**config.mk**
```make
export PLATFORM = asap7
export DESIGN_NAME = write_buffer_16b
export DESIGN_NICKNAME = d
export VERILOG_FILES = /design/src/rtl/write_buffer_16b.sv
export SDC_FILE = /design/constraint.sdc
export NUM_CORES = 1
export LEC_CHECK = 0
export BUFFER_PORTS_ARGS = -buffer_cell BUFx3_ASAP7_75t_R
export CORE_ASPECT_RATIO = 1.5
export CORE_MARGIN = 2
export CORE_UTILIZATION = 53
export CORNER = TC
export DETAILED_ROUTE_END_ITERATION = 8
export MAX_ROUTING_LAYER = M5
export PLACE_DENSITY = 0.81
export SLEW_MARGIN = 40
export SYNTH_ARGS = -nofsm -noshare
export SYNTH_HDL_FRONTEND = slang
export SYNTH_SLANG_ARGS = --single-unit
```
**constraint.sdc**
```tcl
# times in ps, capacitances in fF
create_clock -name clk -period 470 [get_ports clk]
set_clock_uncertainty 10 [all_clocks]
set_input_delay 94 -clock clk [delete_from_list [all_inputs] [get_ports clk]]
set_output_delay 94 -clock clk [all_outputs]
set_load 2 [all_outputs]
```
**src/rtl/write_buffer_16b.sv**
```systemverilog
// Posted write buffer and memory-port arbiter between the direct-mapped cache and main memory.
// Buffers write-through stores, drains them FIFO-order, and services cache-miss reads with forwarding.
module write_buffer_16b #(
    parameter int unsigned DEPTH_LOG2 = 2,
    parameter int unsigned ADDR_W     = 16,
    parameter int unsigned DATA_W     = 16
) (
    input  logic              clk,
    input  logic              rstz,
    input  logic              we,
    input  logic [ADDR_W-1:0] addr,
    input  logic [DATA_W-1:0] data_in,
    input  logic              re,
    output logic [DATA_W-1:0] rd_data,
    output logic              rd_valid,
    output logic              rd_busy,
    output logic              full,
    output logic              empty,
    output logic              mem_req,
    output logic              mem_we,
    output logic [ADDR_W-1:0] mem_addr,
    output logic [DATA_W-1:0] mem_wdata,
    input  logic [DATA_W-1:0] mem_rdata,
    input  logic              mem_ack,
    inout  wire               dvdd,
    inout  wire               dgnd
);

    localparam int unsigned DEPTH = 1 << DEPTH_LOG2;
    localparam int unsigned CNT_W = DEPTH_LOG2 + 1;

    typedef enum logic [1:0] {StIdle, StWrite, StRead} state_t;

    state_t                  state_q;
    logic [ADDR_W-1:0]       buf_addr [DEPTH];
    logic [DATA_W-1:0]       buf_data [DEPTH];
    logic [DEPTH_LOG2-1:0]   wr_ptr_q;
    logic [DEPTH_LOG2-1:0]   rd_ptr_q;
    logic [CNT_W-1:0]        count_q;
    logic [CNT_W-1:0]        count_d;
    logic [ADDR_W-1:0]       rd_addr_q;

    logic                    push;
    logic                    pop;
    logic                    rd_accept;
    logic                    rd_miss;
    logic                    fwd_hit;
    logic [DATA_W-1:0]       fwd_data;
    logic [DEPTH_LOG2-1:0]   fwd_idx;

    // Supply pins carry no logic; folded here only so they are referenced.
    logic unused_supply;
    assign unused_supply = dvdd ^ dgnd;

    assign push      = we && !full;
    assign pop       = (state_q == StWrite) && mem_ack;
    assign rd_accept = re && !rd_busy;
    assign rd_miss   = rd_accept && !fwd_hit;
    assign count_d   = count_q + CNT_W'(push) - CNT_W'(pop);

    // Scan oldest to youngest so the last match wins.
    always_comb begin
        fwd_hit  = 1'b0;
        fwd_data = '0;
        fwd_idx  = '0;
        for (int unsigned i = 0; i < DEPTH; i++) begin
            fwd_idx = rd_ptr_q + DEPTH_LOG2'(i);
            if ((CNT_W'(i) < count_q) && (buf_addr[fwd_idx] == addr)) begin
                fwd_hit  = 1'b1;
                fwd_data = buf_data[fwd_idx];
            end
        end
        // Store and read share the addr port, so an accepted store always matches.
        if (push) begin
            fwd_hit  = 1'b1;
            fwd_data = data_in;
        end
    end

    always_ff @(posedge clk) begin
        if (push) begin
            buf_addr[wr_ptr_q] <= addr;
            buf_data[wr_ptr_q] <= data_in;
        end
    end

    always_ff @(posedge clk or negedge rstz) begin
        if (!rstz) begin
            state_q   <= StIdle;
            wr_ptr_q  <= '0;
            rd_ptr_q  <= '0;
            count_q   <= '0;
            rd_addr_q <= '0;
            full      <= 1'b0;
            empty     <= 1'b1;
            rd_data   <= '0;
            rd_valid  <= 1'b0;
            rd_busy   <= 1'b0;
            mem_req   <= 1'b0;
            mem_we    <= 1'b0;
            mem_addr  <= '0;
            mem_wdata <= '0;
        end else begin
            rd_valid <= 1'b0;
            if (push) wr_ptr_q <= wr_ptr_q + 1'b1;
            if (pop)  rd_ptr_q <= rd_ptr_q + 1'b1;
            count_q <= count_d;
            full    <= (count_d == CNT_W'(DEPTH));
            empty   <= (count_d == '0);

            if (rd_accept) begin
                if (fwd_hit) begin
                    rd_data  <= fwd_data;
                    rd_valid <= 1'b1;
                end else begin
                    rd_busy   <= 1'b1;
                    rd_addr_q <= addr;
                end
            end

            unique case (state_q)
                StIdle: begin
                    // A pending miss goes ahead of buffered writes; forwarding keeps this safe.
                    if (rd_miss || rd_busy) begin
                        state_q  <= StRead;
                        mem_req  <= 1'b1;
                        mem_we   <= 1'b0;
                        mem_addr <= rd_miss ? addr : rd_addr_q;
                    end else if (!empty) begin
                        state_q   <= StWrite;
                        mem_req   <= 1'b1;
                        mem_we    <= 1'b1;
                        mem_addr  <= buf_addr[rd_ptr_q];
                        mem_wdata <= buf_data[rd_ptr_q];
                    end
                end
                StWrite: begin
                    if (mem_ack) begin
                        mem_req <= 1'b0;
                        state_q <= StIdle;
                    end
                end
                StRead: begin
                    if (mem_ack) begin
                        mem_req  <= 1'b0;
                        rd_data  <= mem_rdata;
                        rd_valid <= 1'b1;
                        rd_busy  <= 1'b0;
                        state_q  <= StIdle;
                    end
                end
                default: state_q <= StIdle;
            endcase
        end
    end

endmodule

```
# Yosys cells after proc, flatten, opt, wreduce, memory -nomap -nowiden
# Memories as Yosys holds them, arrays and structs flattened.
# Cells that the tools add are included.
# classes
addsub,6
order_cmp,4
eq_ne,10
n_mux,36
bitwise_logic,3
n_reduce_logical,21
# op_table
operator,n
$mux 16,12
$eq 16x16->1,4
$mux 1,19
$logic_and 1x1->1,8
$lt 1x3->1 const A,2
$lt 2x3->1 const A,2
$mux 2,3
$reduce_and 2->1,3
$reduce_and 3->1,2
$add 2x1->2 const B,2
$add 2x2->2 const B,2
$ne 2x1->1 const B,2
$pmux 2 s2,1
$add 3x1->3,1
$eq 3x3->1 const B,1
$logic_not 1->1,3
$logic_not 3->1,1
$ne 3x3->1 const B,1
$not 1->1,3
$sub 3x1->3,1
$eq 2x1->1 const B,1
$eq 2x2->1 const B,1
$logic_not 2->1,1
$pmux 1 s2,1
3 further kinds,3
# word_totals
ff_bits,79
mem_bits_rw,128
inputBits,53
out_inout_bits,56
mem_count,2
# memory_table
name,words,width,rd,rd_clocked_by_memory_dff,wr,line,source
buf_addr,4,16,4,0,1,35,logic [ADDR_W-1:0] buf_addr [DEPTH];
buf_data,4,16,4,0,1,36,logic [DATA_W-1:0] buf_data [DEPTH];

# Depth between registers and ports, before layout
# Gate-level depths: netlist of run 1.
# An unclocked memory read counts as a cell.
# logic_depth
word_depth,13
mapped_depth,16

# Least setup slack after synthesis of run 1
# OpenSTA, ideal clock, no wires.
# synth_path
path_kind,input -> register
start,input addr[13]
end,register rd_data[10]
setup_ps,18.7
arrival_time_ps,482.5
required_ps,441.3
setup_slack_ps,-41.2
cell_stages,13
path_buffers,3
path_cell_list,BUFx2 -> INVx1 -> AND2x2 -> AO32x1 -> OR4x1 -> OR5x1 -> OR4x1 -> BUFx6f -> AND2x4 -> AOI211x1 -> BUFx6f -> OA21x2 -> AO21x2
# synth_via
elab_chain_len,11
elab_cells_between_ends,22
classes_between,eq/ne: 4; mux: 14; reduce/logical: 4
# synth_rtl
item,line,source
start: declaration,11,"input logic [ADDR_W-1:0] addr,"
$eq 16x16->1,68,if ((CNT_W'(i) < count_q) && (buf_addr[fwd_idx] == addr)) begin
$logic_and 1x1->1,68,
$mux 16 / $mux 1 (equally long branches) (4 in series),68,
$mux 16 / $mux 1 (equally long branches),74,if (push) begin
$mux 16 *,112,if (fwd_hit) begin
$mux 16 *,111,if (rd_accept) begin
$mux 16,144,if (mem_ack) begin
$mux 16 *,121,unique case (state_q)
end signal: assignment,113,rd_data <= fwd_data;
end signal: assignment,146,rd_data <= mem_rdata;
end: declaration,14,"output logic [DATA_W-1:0] rd_data,"
# Every way passes the cells marked *; elsewhere a longest branch is shown, timed or not.
# A chain may end at the register's enable or synchronous reset.

# Worst setup path after layout of run 1
# layout_path
start,register rd_ptr_q[1]
end,register rd_data[4]
# layout_via
elab_chain_len,12
elab_cells_between_ends,27
classes_between,add/sub: 3; eq/ne: 4; mux: 14; reduce/logical: 4; memory: 2
# layout_rtl
item,line,source
start: declaration,38,logic [DEPTH_LOG2-1:0] rd_ptr_q;
start signal: assignment,106,if (pop) rd_ptr_q <= rd_ptr_q + 1'b1;
$add 2x1->2 / $mem_v2 4x16 (equally long branches),n/a,
$mem_v2 4x16 / $eq 16x16->1 (equally long branches),n/a,
$eq 16x16->1 / $logic_and 1x1->1 (equally long branches),68,
"$logic_and 1x1->1, or another cell as far along",68,
$mux 16 / $mux 1 (equally long branches) (3 in series),68,
$mux 16 / $mux 1 (equally long branches),74,
$mux 16 *,112,
$mux 16 *,111,
$mux 16,144,
$mux 16 *,121,
# Marks and branches as above.

==> flow_metrics.env, run 1 <==
export IMPL_status="finished, violations left"
export IMPL_failed_checks="negative setup slack"
export IMPL_clock_tree_from_tritoncts="built"
export IMPL_postSynth_topFlopCell="DFFHQNx1"
export IMPL_grt_overflow=0
export IMPL_detail_route_wl_per_cell_um=2.35
export IMPL_criticalPathCategory="reg -> reg"
export IMPL_worst_pin_slew_ps=166
export IMPL_grt_util_all_layers_pct=13.2
export IMPL_untimed_endpoints=2
export IMPL_nNetsFinal=2066
export IMPL_worstPathCellList="BUFx6f, BUFx12f, AND2x2, AOI21x1, BUFx3, NAND2x1, AO33x2, OR4x2, OR4x2, BUFx3, BUFx6f, AND5x1, OA31x2, OR2x2, AO21x2"
export IMPL_whs_ps=16.5
export IMPL_end_kind="flip-flop"
export IMPL_post_route_period_util_pct=115
export IMPL_wirelength_m2_um=1600
export IMPL_n_antenna_cell=0
export IMPL_io_pins=109
export IMPL_worst_slew_margin_rel_pct=48.1
export IMPL_setup_total_negative_slack_ps=-3929
export IMPL_report_power_total_mw=4.67
export IMPL_detailroute_wirelength_m4_um=507
export IMPL_critPathRequiredTime_ps=531
export IMPL_clk_path_buf_depth=3
export IMPL_worst_path_largest_cell_delay_ps=76
export IMPL_timing_final_hold_violations=0
export IMPL_rows=89
export IMPL_final_antenna_net_count=0
export IMPL_dp_final_hpwl_um=3800
export IMPL_totalWireLength_um=5150
export IMPL_vdd_drop_max_v=0.00923
export IMPL_detailroute_wirelength_m3_um=2830
export IMPL_cap_violations=0
export IMPL_pre_antenna_drt_iters=4
export IMPL_flow_area_growth_from_synthesis_pct=16.5
export IMPL_asyncSetResetFlopFracSynth_pct=38.2
export IMPL_grt_max_degree=61
export IMPL_die_area_um2=577
export IMPL_grt_first_pass_wirelength_um=7700
export IMPL_postSynthCellCount=1737
export IMPL_die_width_um=20.3
export IMPL_timing_final_setup_violations=70
export IMPL_drive_gt1_share_pct=38.2
export IMPL_p_leak_nw=200
export IMPL_core_um2=389
export IMPL_worst_r2r_cell_count=15
export IMPL_io_buffers=106
export IMPL_avg_synthesized_cell_area_um2=0.121
export IMPL_ys_types=43
export IMPL_worst_hold_path_type="in -> async"
export IMPL_first_global_vias=15000
export IMPL_worstPathArrival_ps=600
export IMPL_die_height_um=28.4
export IMPL_cts_buffers=13
export IMPL_clock_fmax_mhz=1860
export IMPL_dr_total_vias=16600
export IMPL_finalMaxSlewViolations=0
export IMPL_clk_pin_slew_worst_paths_ps=19
export IMPL_post_syn_area_um2=211
export IMPL_cts_root_buf="BUFx8"
export IMPL_rsz0062_at_grt="yes"
export IMPL_synth_seq_area_share_pct=31.9
export IMPL_yosysWarnings=1
export IMPL_htreeDepth=1
export IMPL_viasPerCell=7.58
export IMPL_crit_path_max_fanout=8
export IMPL_place_worst_setup_slack_ps=-49.2
export IMPL_finalCriticalPeriod_ps=539
export IMPL_gpl_final_weighted_congestion=0.740
export IMPL_final_setup_worst_slack_ps=-68.5
export IMPL_tritoncts_num_sinks=207
export IMPL_power_density_nw_per_um2=19000
export IMPL_post_route_drc_count=0
export IMPL_initial_utilization_pct=54.2
export IMPL_worst_path_max_delay_cell="DFFASRHQNx1"
export IMPL_dr_first_iter_drc_count=529
export IMPL_setup_worst_path_start_class="flip-flop"
export IMPL_synth_seq_cells=207
export IMPL_worst_skew_pair_late_latency_ps=82
## routing by layer
metal	GRT usage, %	up-vias	part of all wire, %
M6	-	0	0
M5	2.57	0	4.0
M4	1.46	126	9.9
M2	20.4	9065	31
M7	-	-	0
M3	24.2	1021	55
M1	-	6414	-
## through the flow
step | std cells | cell area (um^2) | util [%]
floorplan | 1815 | 215 | -
global placement | 2143 | 236 | 60.7
detailed placement | 2145 | 237 | 60.9
CTS | 2169 | 242 | 62.1
global route | 2194 | 246 | 63.1
finish | 2194 | 246 | 63.1
## layout by cell type, fill, tap and decap left out, drive strengths merged, types with 20 or more instances in the layout
cell type,Yosys,routed
XNOR2,44,44
NOR2,188,188
OAI21,21,21
AND2,82,85
OR3,37,37
OA21,124,126
DFFASRHQN,79,79
TIEHI,1,79
NAND2,136,136
OA211,94,94
INV,152,157
AND3,26,26
AO22,20,20
BUF,149,339
AOI21,43,43
AO21,287,288
DFFHQN,128,128
## registers in the layout (all words and copies together) (netlist names), 2 cells and up
name / count
rd_addr_q: 16
mem_addr: 16
mem_wdata: 16
buf_addr: 64
rd_data: 16
state_q: 2
rd_ptr_q: 2
count_q: 3
buf_data: 64
wr_ptr_q: 2
## path summary, 6_finish.rpt
| check | endpoint | slack [ps] | from |
|---|---|---|---|
| worst min register to register | rd_addr_q[1]$_DFFE_PN0P_ | 48 | rd_addr_q[1]$_DFFE_PN0P_ |
| max in group asynchronous | mem_addr[6]$_DFFE_PN0P_ | 316 | rstz |
| worst min-delay path | rd_data[3]$_DFF_PN0_ | 16 | rstz |
| worst max-delay path | rd_data[4]$_DFF_PN0_ | -69 | rd_ptr_q[1]$_DFFE_PN0P_ |
| min in group clk | buf_data[3][0]$_DFFE_PP_ | 27 | data_in[0] |
| worst max register to register | rd_data[4]$_DFF_PN0_ | -69 | rd_ptr_q[1]$_DFFE_PN0P_ |
## report_power, final
group | switching, mW | internal (mW)
clock network | 0.187 | 0.180
registers | 0.233 | 0.981
logic | 1.42 | 1.67
total | 1.84 | 2.83
## critical path: cells and delay by family, from the launching register on
kind | cells | cell delay [ps]
and+or+nand+nor | 6 | 180
buffers and inverters | 5 | 142
AOI/OAI and AO/OA | 4 | 106
DFF | 1 | 76
## what timing repair did
action | 4_1_cts | 5_1_grt
pin swaps | 2 | 7
setup buffers | 1 | 17
gates resized for setup | 8 | 36
endpoints found under the setup margin | 70 | 70
cloned | 2 | 8
hold buffers | 0 | 0
## synth_stat cells (all sizes together), types with 20 or more instances
cell type / n / share of area (%)
AND2: 82 / 3.5
AND3: 26 / 1.1
AO21: 287 / 12
AO22: 20 / 1.2
AOI21: 43 / 2.4
BUF: 149 / 5.6
DFFASRHQN: 79 / 14
DFFHQN: 128 / 18
INV: 152 / 3.2
NAND2: 136 / 5.7
NOR2: 188 / 7.8
OA21: 124 / 6.0
OA211: 94 / 5.2
OAI21: 21 / 1.2
OR3: 37 / 1.5
XNOR2: 44 / 3.3
## logic make-up after synthesis
logic type                 synth area share [%]
AOI/OAI and AO/OA                          33.0
adders and majority gates                0.0967
and+or+nand+nor                            22.6
xor gates and xnor gates                   3.65
buffers and inverters                      8.73
other                                    0.0207
DFF                                        31.9
## layout make-up
| type | instances | area (um^2) |
|---|---|---|
| clock buffer | 16 | 3.95 |
| clock inverter | 5 | 0.467 |
| fill | 1941 | 144 |
| inverter | 152 | 6.81 |
| multi-input combinational | 1234 | 127 |
| sequential | 207 | 67.3 |
| tap | 178 | 5.19 |
| tie | 79 | 3.46 |
| timing repair buffer | 323 | 31.9 |
(Power assumes the default switching activity.)
==> run 2, diff against run 1 <==
--- a/config.mk
+++ b/config.mk
@@ -7,7 +7,7 @@
 export LEC_CHECK = 0
 export BUFFER_PORTS_ARGS = -buffer_cell BUFx3_ASAP7_75t_R
 export CORE_ASPECT_RATIO = 1.5
-export CORE_MARGIN = 2
+export CORE_MARGIN = 1
 export CORE_UTILIZATION = 53
 export CORNER = TC
 export DETAILED_ROUTE_END_ITERATION = 8
==> run 2 against run 1 <==
Against the previous run:
- the flow still finishes with violations (negative setup slack)
- worst setup slack improved by 2.9 ps
- flip-flop and latch count did not move
- wire length is 4.4% lower
- first-iteration DRC count fell by 16%
- count of clock-buffer cells in the layout down 2
- core utilization decreased by 1.6 points
- global-route usage up 2.2 points
- critical path type unchanged
- critical endpoint is now rd_data[6]$_DFF_PN0_
- highest routed layer unchanged
==> flow_metrics.env, run 2 (synthesized netlist as in run 1, its figures left out) <==
export IMPL_status="finished, violations left"
export IMPL_failed_checks="negative setup slack"
export IMPL_layout_cell_area_non_filler_um2=243
export IMPL_pre_antenna_drt_iters=4
export IMPL_detailroute_wirelength_m3_um=2800
export IMPL_tritoncts_num_sinks=207
export IMPL_postLayoutCoreUtil_pct=61.5
export IMPL_crit_buf_inv=5
export IMPL_whs_ps=16.6
export IMPL_power_density_nw_per_um2=18900
export IMPL_critical_path_top_delay_family="buffers and inverters"
export IMPL_gpl_final_weighted_congestion=0.652
export IMPL_worst_skew_pair_late_latency_ps=83
export IMPL_criticalPathCategory="reg -> reg"
export IMPL_cts_buffers=13
export IMPL_core_um2=395
export IMPL_commonest_non_fill_non_tap_cells_in_the_layout="274 x AO21x1, 258 x BUFx3, 187 x NOR2x1"
export IMPL_reg2reg_setup_slack_ps=-66
export IMPL_drive_gt1_share_pct=37.2
export IMPL_untimed_endpoints=2
export IMPL_largest_registers="buf_addr: 64 flops, buf_data: 64 flops"
export IMPL_htreeDepth=1
export IMPL_mostFrequentLayoutCell="AO21x1"
export IMPL_critPathRequiredTime_ps=518
export IMPL_worst_hold_path_type="in -> async"
export IMPL_rows=90
export IMPL_finalMaxSlewViolations=0
export IMPL_io_pins=109
export IMPL_die_height_um=26.4
export IMPL_n_antenna_cell=0
export IMPL_timing_final_hold_violations=0
export IMPL_finalCriticalPeriod_ps=536
export IMPL_viasPerCell=7.47
export IMPL_final_setup_worst_slack_ps=-65.7
export IMPL_crit_path_max_fanout=15
export IMPL_vdd_drop_max_v=0.00953
export IMPL_post_route_drc_count=0
export IMPL_totalWireLength_um=4920
export IMPL_worstPathArrival_ps=584
export IMPL_terminus_of_the_critical_flop_to_flop_path="rd_data[6]$_DFF_PN0_"
export IMPL_first_global_vias=15200
export IMPL_end_kind="flip-flop"
export IMPL_clk_path_buf_depth=3
export IMPL_timing_final_setup_violations=70
export IMPL_worst_slew_margin_rel_pct=35.0
export IMPL_grt_max_degree=97
export IMPL_die_width_um=18.3
export IMPL_worstPathCellList="BUFx6f, BUFx12f, BUFx3, NAND2x1, OA211x2, OA33x2, AND5x1, AND5x1, AND4x2, AOI211x1, BUFx6f, AOI211x1, BUFx3, OA21x2, AO21x2"
export IMPL_worst_pin_slew_ps=208
export IMPL_setup_worst_path_start_class="flip-flop"
export IMPL_io_buffers=106
export IMPL_grt_first_pass_wirelength_um=7580
export IMPL_flow_area_growth_from_synthesis_pct=15.2
export IMPL_rr_startpoint="rd_ptr_q[1]$_DFFE_PN0P_"
export IMPL_dr_total_vias=16200
export IMPL_post_route_period_util_pct=114
export IMPL_cap_violations=0
export IMPL_worst_path_largest_cell_delay_ps=66
export IMPL_detailed_place_area_um2=235
export IMPL_initial_utilization_pct=53.4
export IMPL_clock_tree_from_tritoncts="built"
export IMPL_grt_overflow=0
export IMPL_die_area_um2=483
export IMPL_worst_path_max_delay_cell="DFFASRHQNx1"
export IMPL_final_antenna_net_count=0
export IMPL_dr_first_iter_drc_count=447
export IMPL_clock_fmax_mhz=1870
export IMPL_cts_root_buf="BUFx8"
export IMPL_p_leak_nw=196
export IMPL_rsz0062_at_grt="yes"
export IMPL_wirelength_m2_um=1500
export IMPL_clk_pin_slew_worst_paths_ps=20
export IMPL_nNetsFinal=2041
export IMPL_cp_depth=15
export IMPL_worst_r2r_cell_count=15
export IMPL_grt_util_all_layers_pct=15.5
export IMPL_detailroute_wirelength_m4_um=469
export IMPL_dp_final_hpwl_um=3600
export IMPL_detail_route_wl_per_cell_um=2.27
==> run 2: stage by stage <==
stage	cells	total power, mW	setup slack, ps	setup TNS, ps
2_1_floorplan	1815	3.60	-32.1	-1164
3_3_place_gp	2131	4.09	-61.0	-3243
3_5_place_dp	2131	4.14	-68.5	-3535
4_1_cts	2165	4.54	-53.7	-2785
5_1_grt	2171	4.74	-72.5	-3970
6_report	2171	4.60	-65.7	-3458
==> run 2: routing by layer <==
metal,share of wire (%),track usage [%],vias to the layer above
M7,0,-,-
M1,-,-,6362
M6,0,-,0
M3,57,29.2,947
M4,9.5,1.57,119
M5,3.0,2.51,0
M2,31,23.5,8795
==> run 2: worst reg2reg max path, stage delays in order, from the launching register on <==
cell and delay [ps]:
DFFASRHQNx1 66, BUFx6f 32, BUFx12f 36, BUFx3 25, NAND2x1 13, OA211x2 31, OA33x2 26, AND5x1 38
AND5x1 37, AND4x2 44, AOI211x1 19, BUFx6f 26, AOI211x1 27, BUFx3 38, OA21x2 26, AO21x2 20
==> run 2: cell type report <==
type / instances / area (um^2)
Multi-Input combinational cell: 1233 / 126
Inverter: 152 / 6.75
Fill cell: 1988 / 152
Sequential cell: 207 / 67.3
Tie cell: 79 / 3.46
Clock buffer: 14 / 3.94
Timing Repair Buffer: 299 / 29.4
Clock inverter: 7 / 0.612
Tap cell: 180 / 5.25
==> run 2: how the worst max path moves through the flow <==
stage | slack, ps | to | from
floorplan | -32 | rd_data[10]$_DFF_PN0_ | rd_ptr_q[1]$_DFFE_PN0P_
global placement | -61 | mem_we$_DFFE_PN0P_ | rd_ptr_q[1]$_DFFE_PN0P_
detailed placement | -69 | mem_we$_DFFE_PN0P_ | rd_ptr_q[1]$_DFFE_PN0P_
CTS | -54 | rd_data[6]$_DFF_PN0_ | rd_ptr_q[1]$_DFFE_PN0P_
global route | -73 | rd_data[6]$_DFF_PN0_ | rd_ptr_q[1]$_DFFE_PN0P_
finish | -66 | rd_data[6]$_DFF_PN0_ | rd_ptr_q[1]$_DFFE_PN0P_
==> run 2: power by group <==
part | total, mW | switching (mW) | leakage [nW] | internal, mW
sequential | 1.21 | 0.229 | 43.4 | 0.981
combinational | 3.01 | 1.40 | 145 | 1.61
clock | 0.375 | 0.190 | 6.86 | 0.185
==> run 2: repair_timing <==
action / CTS / global route
hold buffers: 0 / 0
setup endpoints to repair: 70 / 70
gates resized for setup: 25 / 22
pin swaps: 10 / 20
setup buffers: 6 / 5
cloned: 7 / 1
==> run 3, diff against run 2 <==
--- a/config.mk
+++ b/config.mk
@@ -7,7 +7,6 @@
 export LEC_CHECK = 0
 export BUFFER_PORTS_ARGS = -buffer_cell BUFx3_ASAP7_75t_R
 export CORE_ASPECT_RATIO = 1.5
-export CORE_MARGIN = 1
 export CORE_UTILIZATION = 53
 export CORNER = TC
 export DETAILED_ROUTE_END_ITERATION = 8
==> constraint.sdc (replaced) <==
# times in ps, capacitances in fF
create_clock -name clk -period 470 [get_ports clk]
set_clock_uncertainty 10 [all_clocks]
set_input_delay 0 -clock clk [delete_from_list [all_inputs] [get_ports clk]]
set_output_delay 0 -clock clk [all_outputs]
set_load 10 [all_outputs]
==> run 3 against run 2 <==
Against the previous run:
- count of clock-buffer cells in the layout rose by 3
- critical endpoint is now mem_addr[4]$_DFFE_PN0P_
- critical path type unchanged
- the flow still finishes with violations (negative setup slack)
- hold slack got worse by 14 ps
- flip-flop and latch count did not move
- register-to-register slack gained 10 ps
==> flow_metrics.env, run 3 (synthesized netlist as in run 1, its figures left out) <==
export IMPL_initial_utilization_pct=53.4
export IMPL_pre_antenna_drt_iters=4
export IMPL_grt_first_pass_wirelength_um=8280
export IMPL_core_um2=395
export IMPL_clock_tree_from_tritoncts="built"
export IMPL_worstPathArrival_ps=578
export IMPL_detail_route_wl_per_cell_um=2.31
export IMPL_largest_registers="buf_addr: 64 flops, buf_data: 64 flops"
export IMPL_grt_util_all_layers_pct=17.0
export IMPL_n_antenna_cell=0
export IMPL_tritoncts_num_sinks=207
export IMPL_totalWireLength_um=5470
export IMPL_postLayoutCoreUtil_pct=65.2
export IMPL_worst_slew_margin_rel_pct=34.9
export IMPL_setup_total_negative_slack_ps=-3005
export IMPL_whs_ps=2.78
export IMPL_crit_path_max_fanout=6
export IMPL_die_area_um2=483
export IMPL_detailed_place_area_um2=231
export IMPL_rsz0062_at_grt="yes"
export IMPL_cts_buffers=13
export IMPL_fillerInstances=1913
export IMPL_gpl_final_weighted_congestion=0.715
export IMPL_cap_violations=0
export IMPL_timing_final_hold_violations=0
export IMPL_io_pins=109
export IMPL_finalMaxSlewViolations=0
export IMPL_clk_path_buf_depth=3
export IMPL_dr_total_vias=17600
export IMPL_drive_gt1_share_pct=43.1
export IMPL_finalCriticalPeriod_ps=526
export IMPL_cts_root_buf="BUFx8"
export IMPL_first_global_vias=16200
export IMPL_worst_skew_pair_late_latency_ps=85
export IMPL_timing_final_setup_violations=70
export IMPL_critPathRequiredTime_ps=523
export IMPL_nNetsFinal=2241
export IMPL_clock_fmax_mhz=1900
export IMPL_dp_final_hpwl_um=3690
export IMPL_rows=90
export IMPL_vdd_drop_max_v=0.00986
export IMPL_die_width_um=18.3
export IMPL_criticalPathCategory="reg -> reg"
export IMPL_worst_hold_path_type="in -> reg"
export IMPL_post_route_drc_count=0
export IMPL_worst_pin_slew_ps=208
export IMPL_end_kind="flip-flop"
export IMPL_flow_area_growth_from_synthesis_pct=22.0
export IMPL_die_height_um=26.4
export IMPL_setup_worst_path_start_class="flip-flop"
export IMPL_power_density_nw_per_um2=19100
export IMPL_final_antenna_net_count=0
export IMPL_commonest_non_fill_non_tap_cells_in_the_layout="269 x AO21x1, 232 x BUFx2, 226 x BUFx3"
export IMPL_untimed_endpoints=2
export IMPL_post_route_period_util_pct=112
export IMPL_grt_max_degree=97
export IMPL_dr_first_iter_drc_count=406
export IMPL_mostFrequentLayoutCell="AO21x1"
export IMPL_clk_pin_slew_worst_paths_ps=17
export IMPL_final_setup_worst_slack_ps=-55.7
export IMPL_layout_cell_area_non_filler_um2=257
export IMPL_io_buffers=106
export IMPL_failed_checks="negative setup slack"
export IMPL_p_leak_nw=209
export IMPL_status="finished, violations left"
export IMPL_viasPerCell=7.41
export IMPL_htreeDepth=1
export IMPL_grt_overflow=0
export IMPL_place_worst_setup_slack_ps=-42.8
[run 3: cell types whose count changed in the layout (fill, tap and decap cells not counted), sizes merged]
cell,before,now
AO21,287,288
CKINVDC,0,1
BUF,313,517
NAND2,139,136
OA21,126,127
INV,159,156
[run 3: worst max-delay path: stages (launching register included)]
cell         delay, ps
DFFASRHQNx1         76
BUFx3               34
BUFx3               21
NAND2x1             12
OA211x2             38
AO21x1              23
OR5x1               47
OR5x1               43
OR4x2               59
BUFx3               27
NAND2x2             20
OA21x2              37
AO221x1             32
OA21x2              22
[run 3: per-layer routing]
metal  vias up  global-route usage (%)  wire [um]
M7           -                       -          0
M6           0                       -          0
M5           0                    4.01        232
M4         153                    1.70        496
M3        1161                    31.5       3080
M2        9510                    25.3       1670
M1        6764                       -          -
[run 3: cell type report]
type	count	area, um^2	area share (%)
tie cells	79	3.46	1.34
well taps	180	5.25	2.04
clock buffers	17	4.10	1.59
multi-input cells	1232	126	48.9
repair buffers	500	43.8	17.0
flip-flops and latches	207	67.3	26.1
inverters	152	6.78	2.63
clock inverters	5	0.773	0.300
[run 3: where the power goes]
part           leakage, nW  switching [mW]  total [mW]  internal, mW
sequential            43.4           0.237        1.22         0.981
combinational          158            1.64        3.32          1.67
clock                 7.02           0.195       0.383         0.188
total                  209            2.08        4.92          2.84
[run 3: path summary, 6_finish.rpt]
check	start	end	slack, ps	depth (start not counted)
setup reg to reg	rd_ptr_q[1]$_DFFE_PN0P_	mem_addr[4]$_DFFE_PN0P_	-56	13
min in group asynchronous	rstz	state_q[0]$_DFFE_PN0P_	6	8
hold reg to reg	rd_addr_q[12]$_DFFE_PN0P_	rd_addr_q[12]$_DFFE_PN0P_	48	1
max in group asynchronous	rstz	empty$_DFF_PN1_	337	10
setup / recovery	rd_ptr_q[1]$_DFFE_PN0P_	mem_addr[4]$_DFFE_PN0P_	-56	13
hold / removal	data_in[1]	buf_data[1][1]$_DFFE_PP_	3	6
[run 3: per-stage QoR]
step	power, mW	std cells
6_report	4.92	2372
5_1_grt	5.05	2372
4_1_cts	4.82	2347
3_5_place_dp	4.35	2093
3_3_place_gp	4.31	2093
2_1_floorplan	3.81	1815
[run 3: repair_timing]
| action | 4_1_cts | 5_1_grt |
|---|---|---|
| gates resized for setup | 9 | 38 |
| gates cloned | 5 | 4 |
| pin swaps | 5 | 15 |
| endpoints found under the setup margin | 70 | 70 |
| hold buffers | 226 | 5 |
| endpoints found under the hold margin | 236 | 34 |
| setup buffers | 1 | 14 |
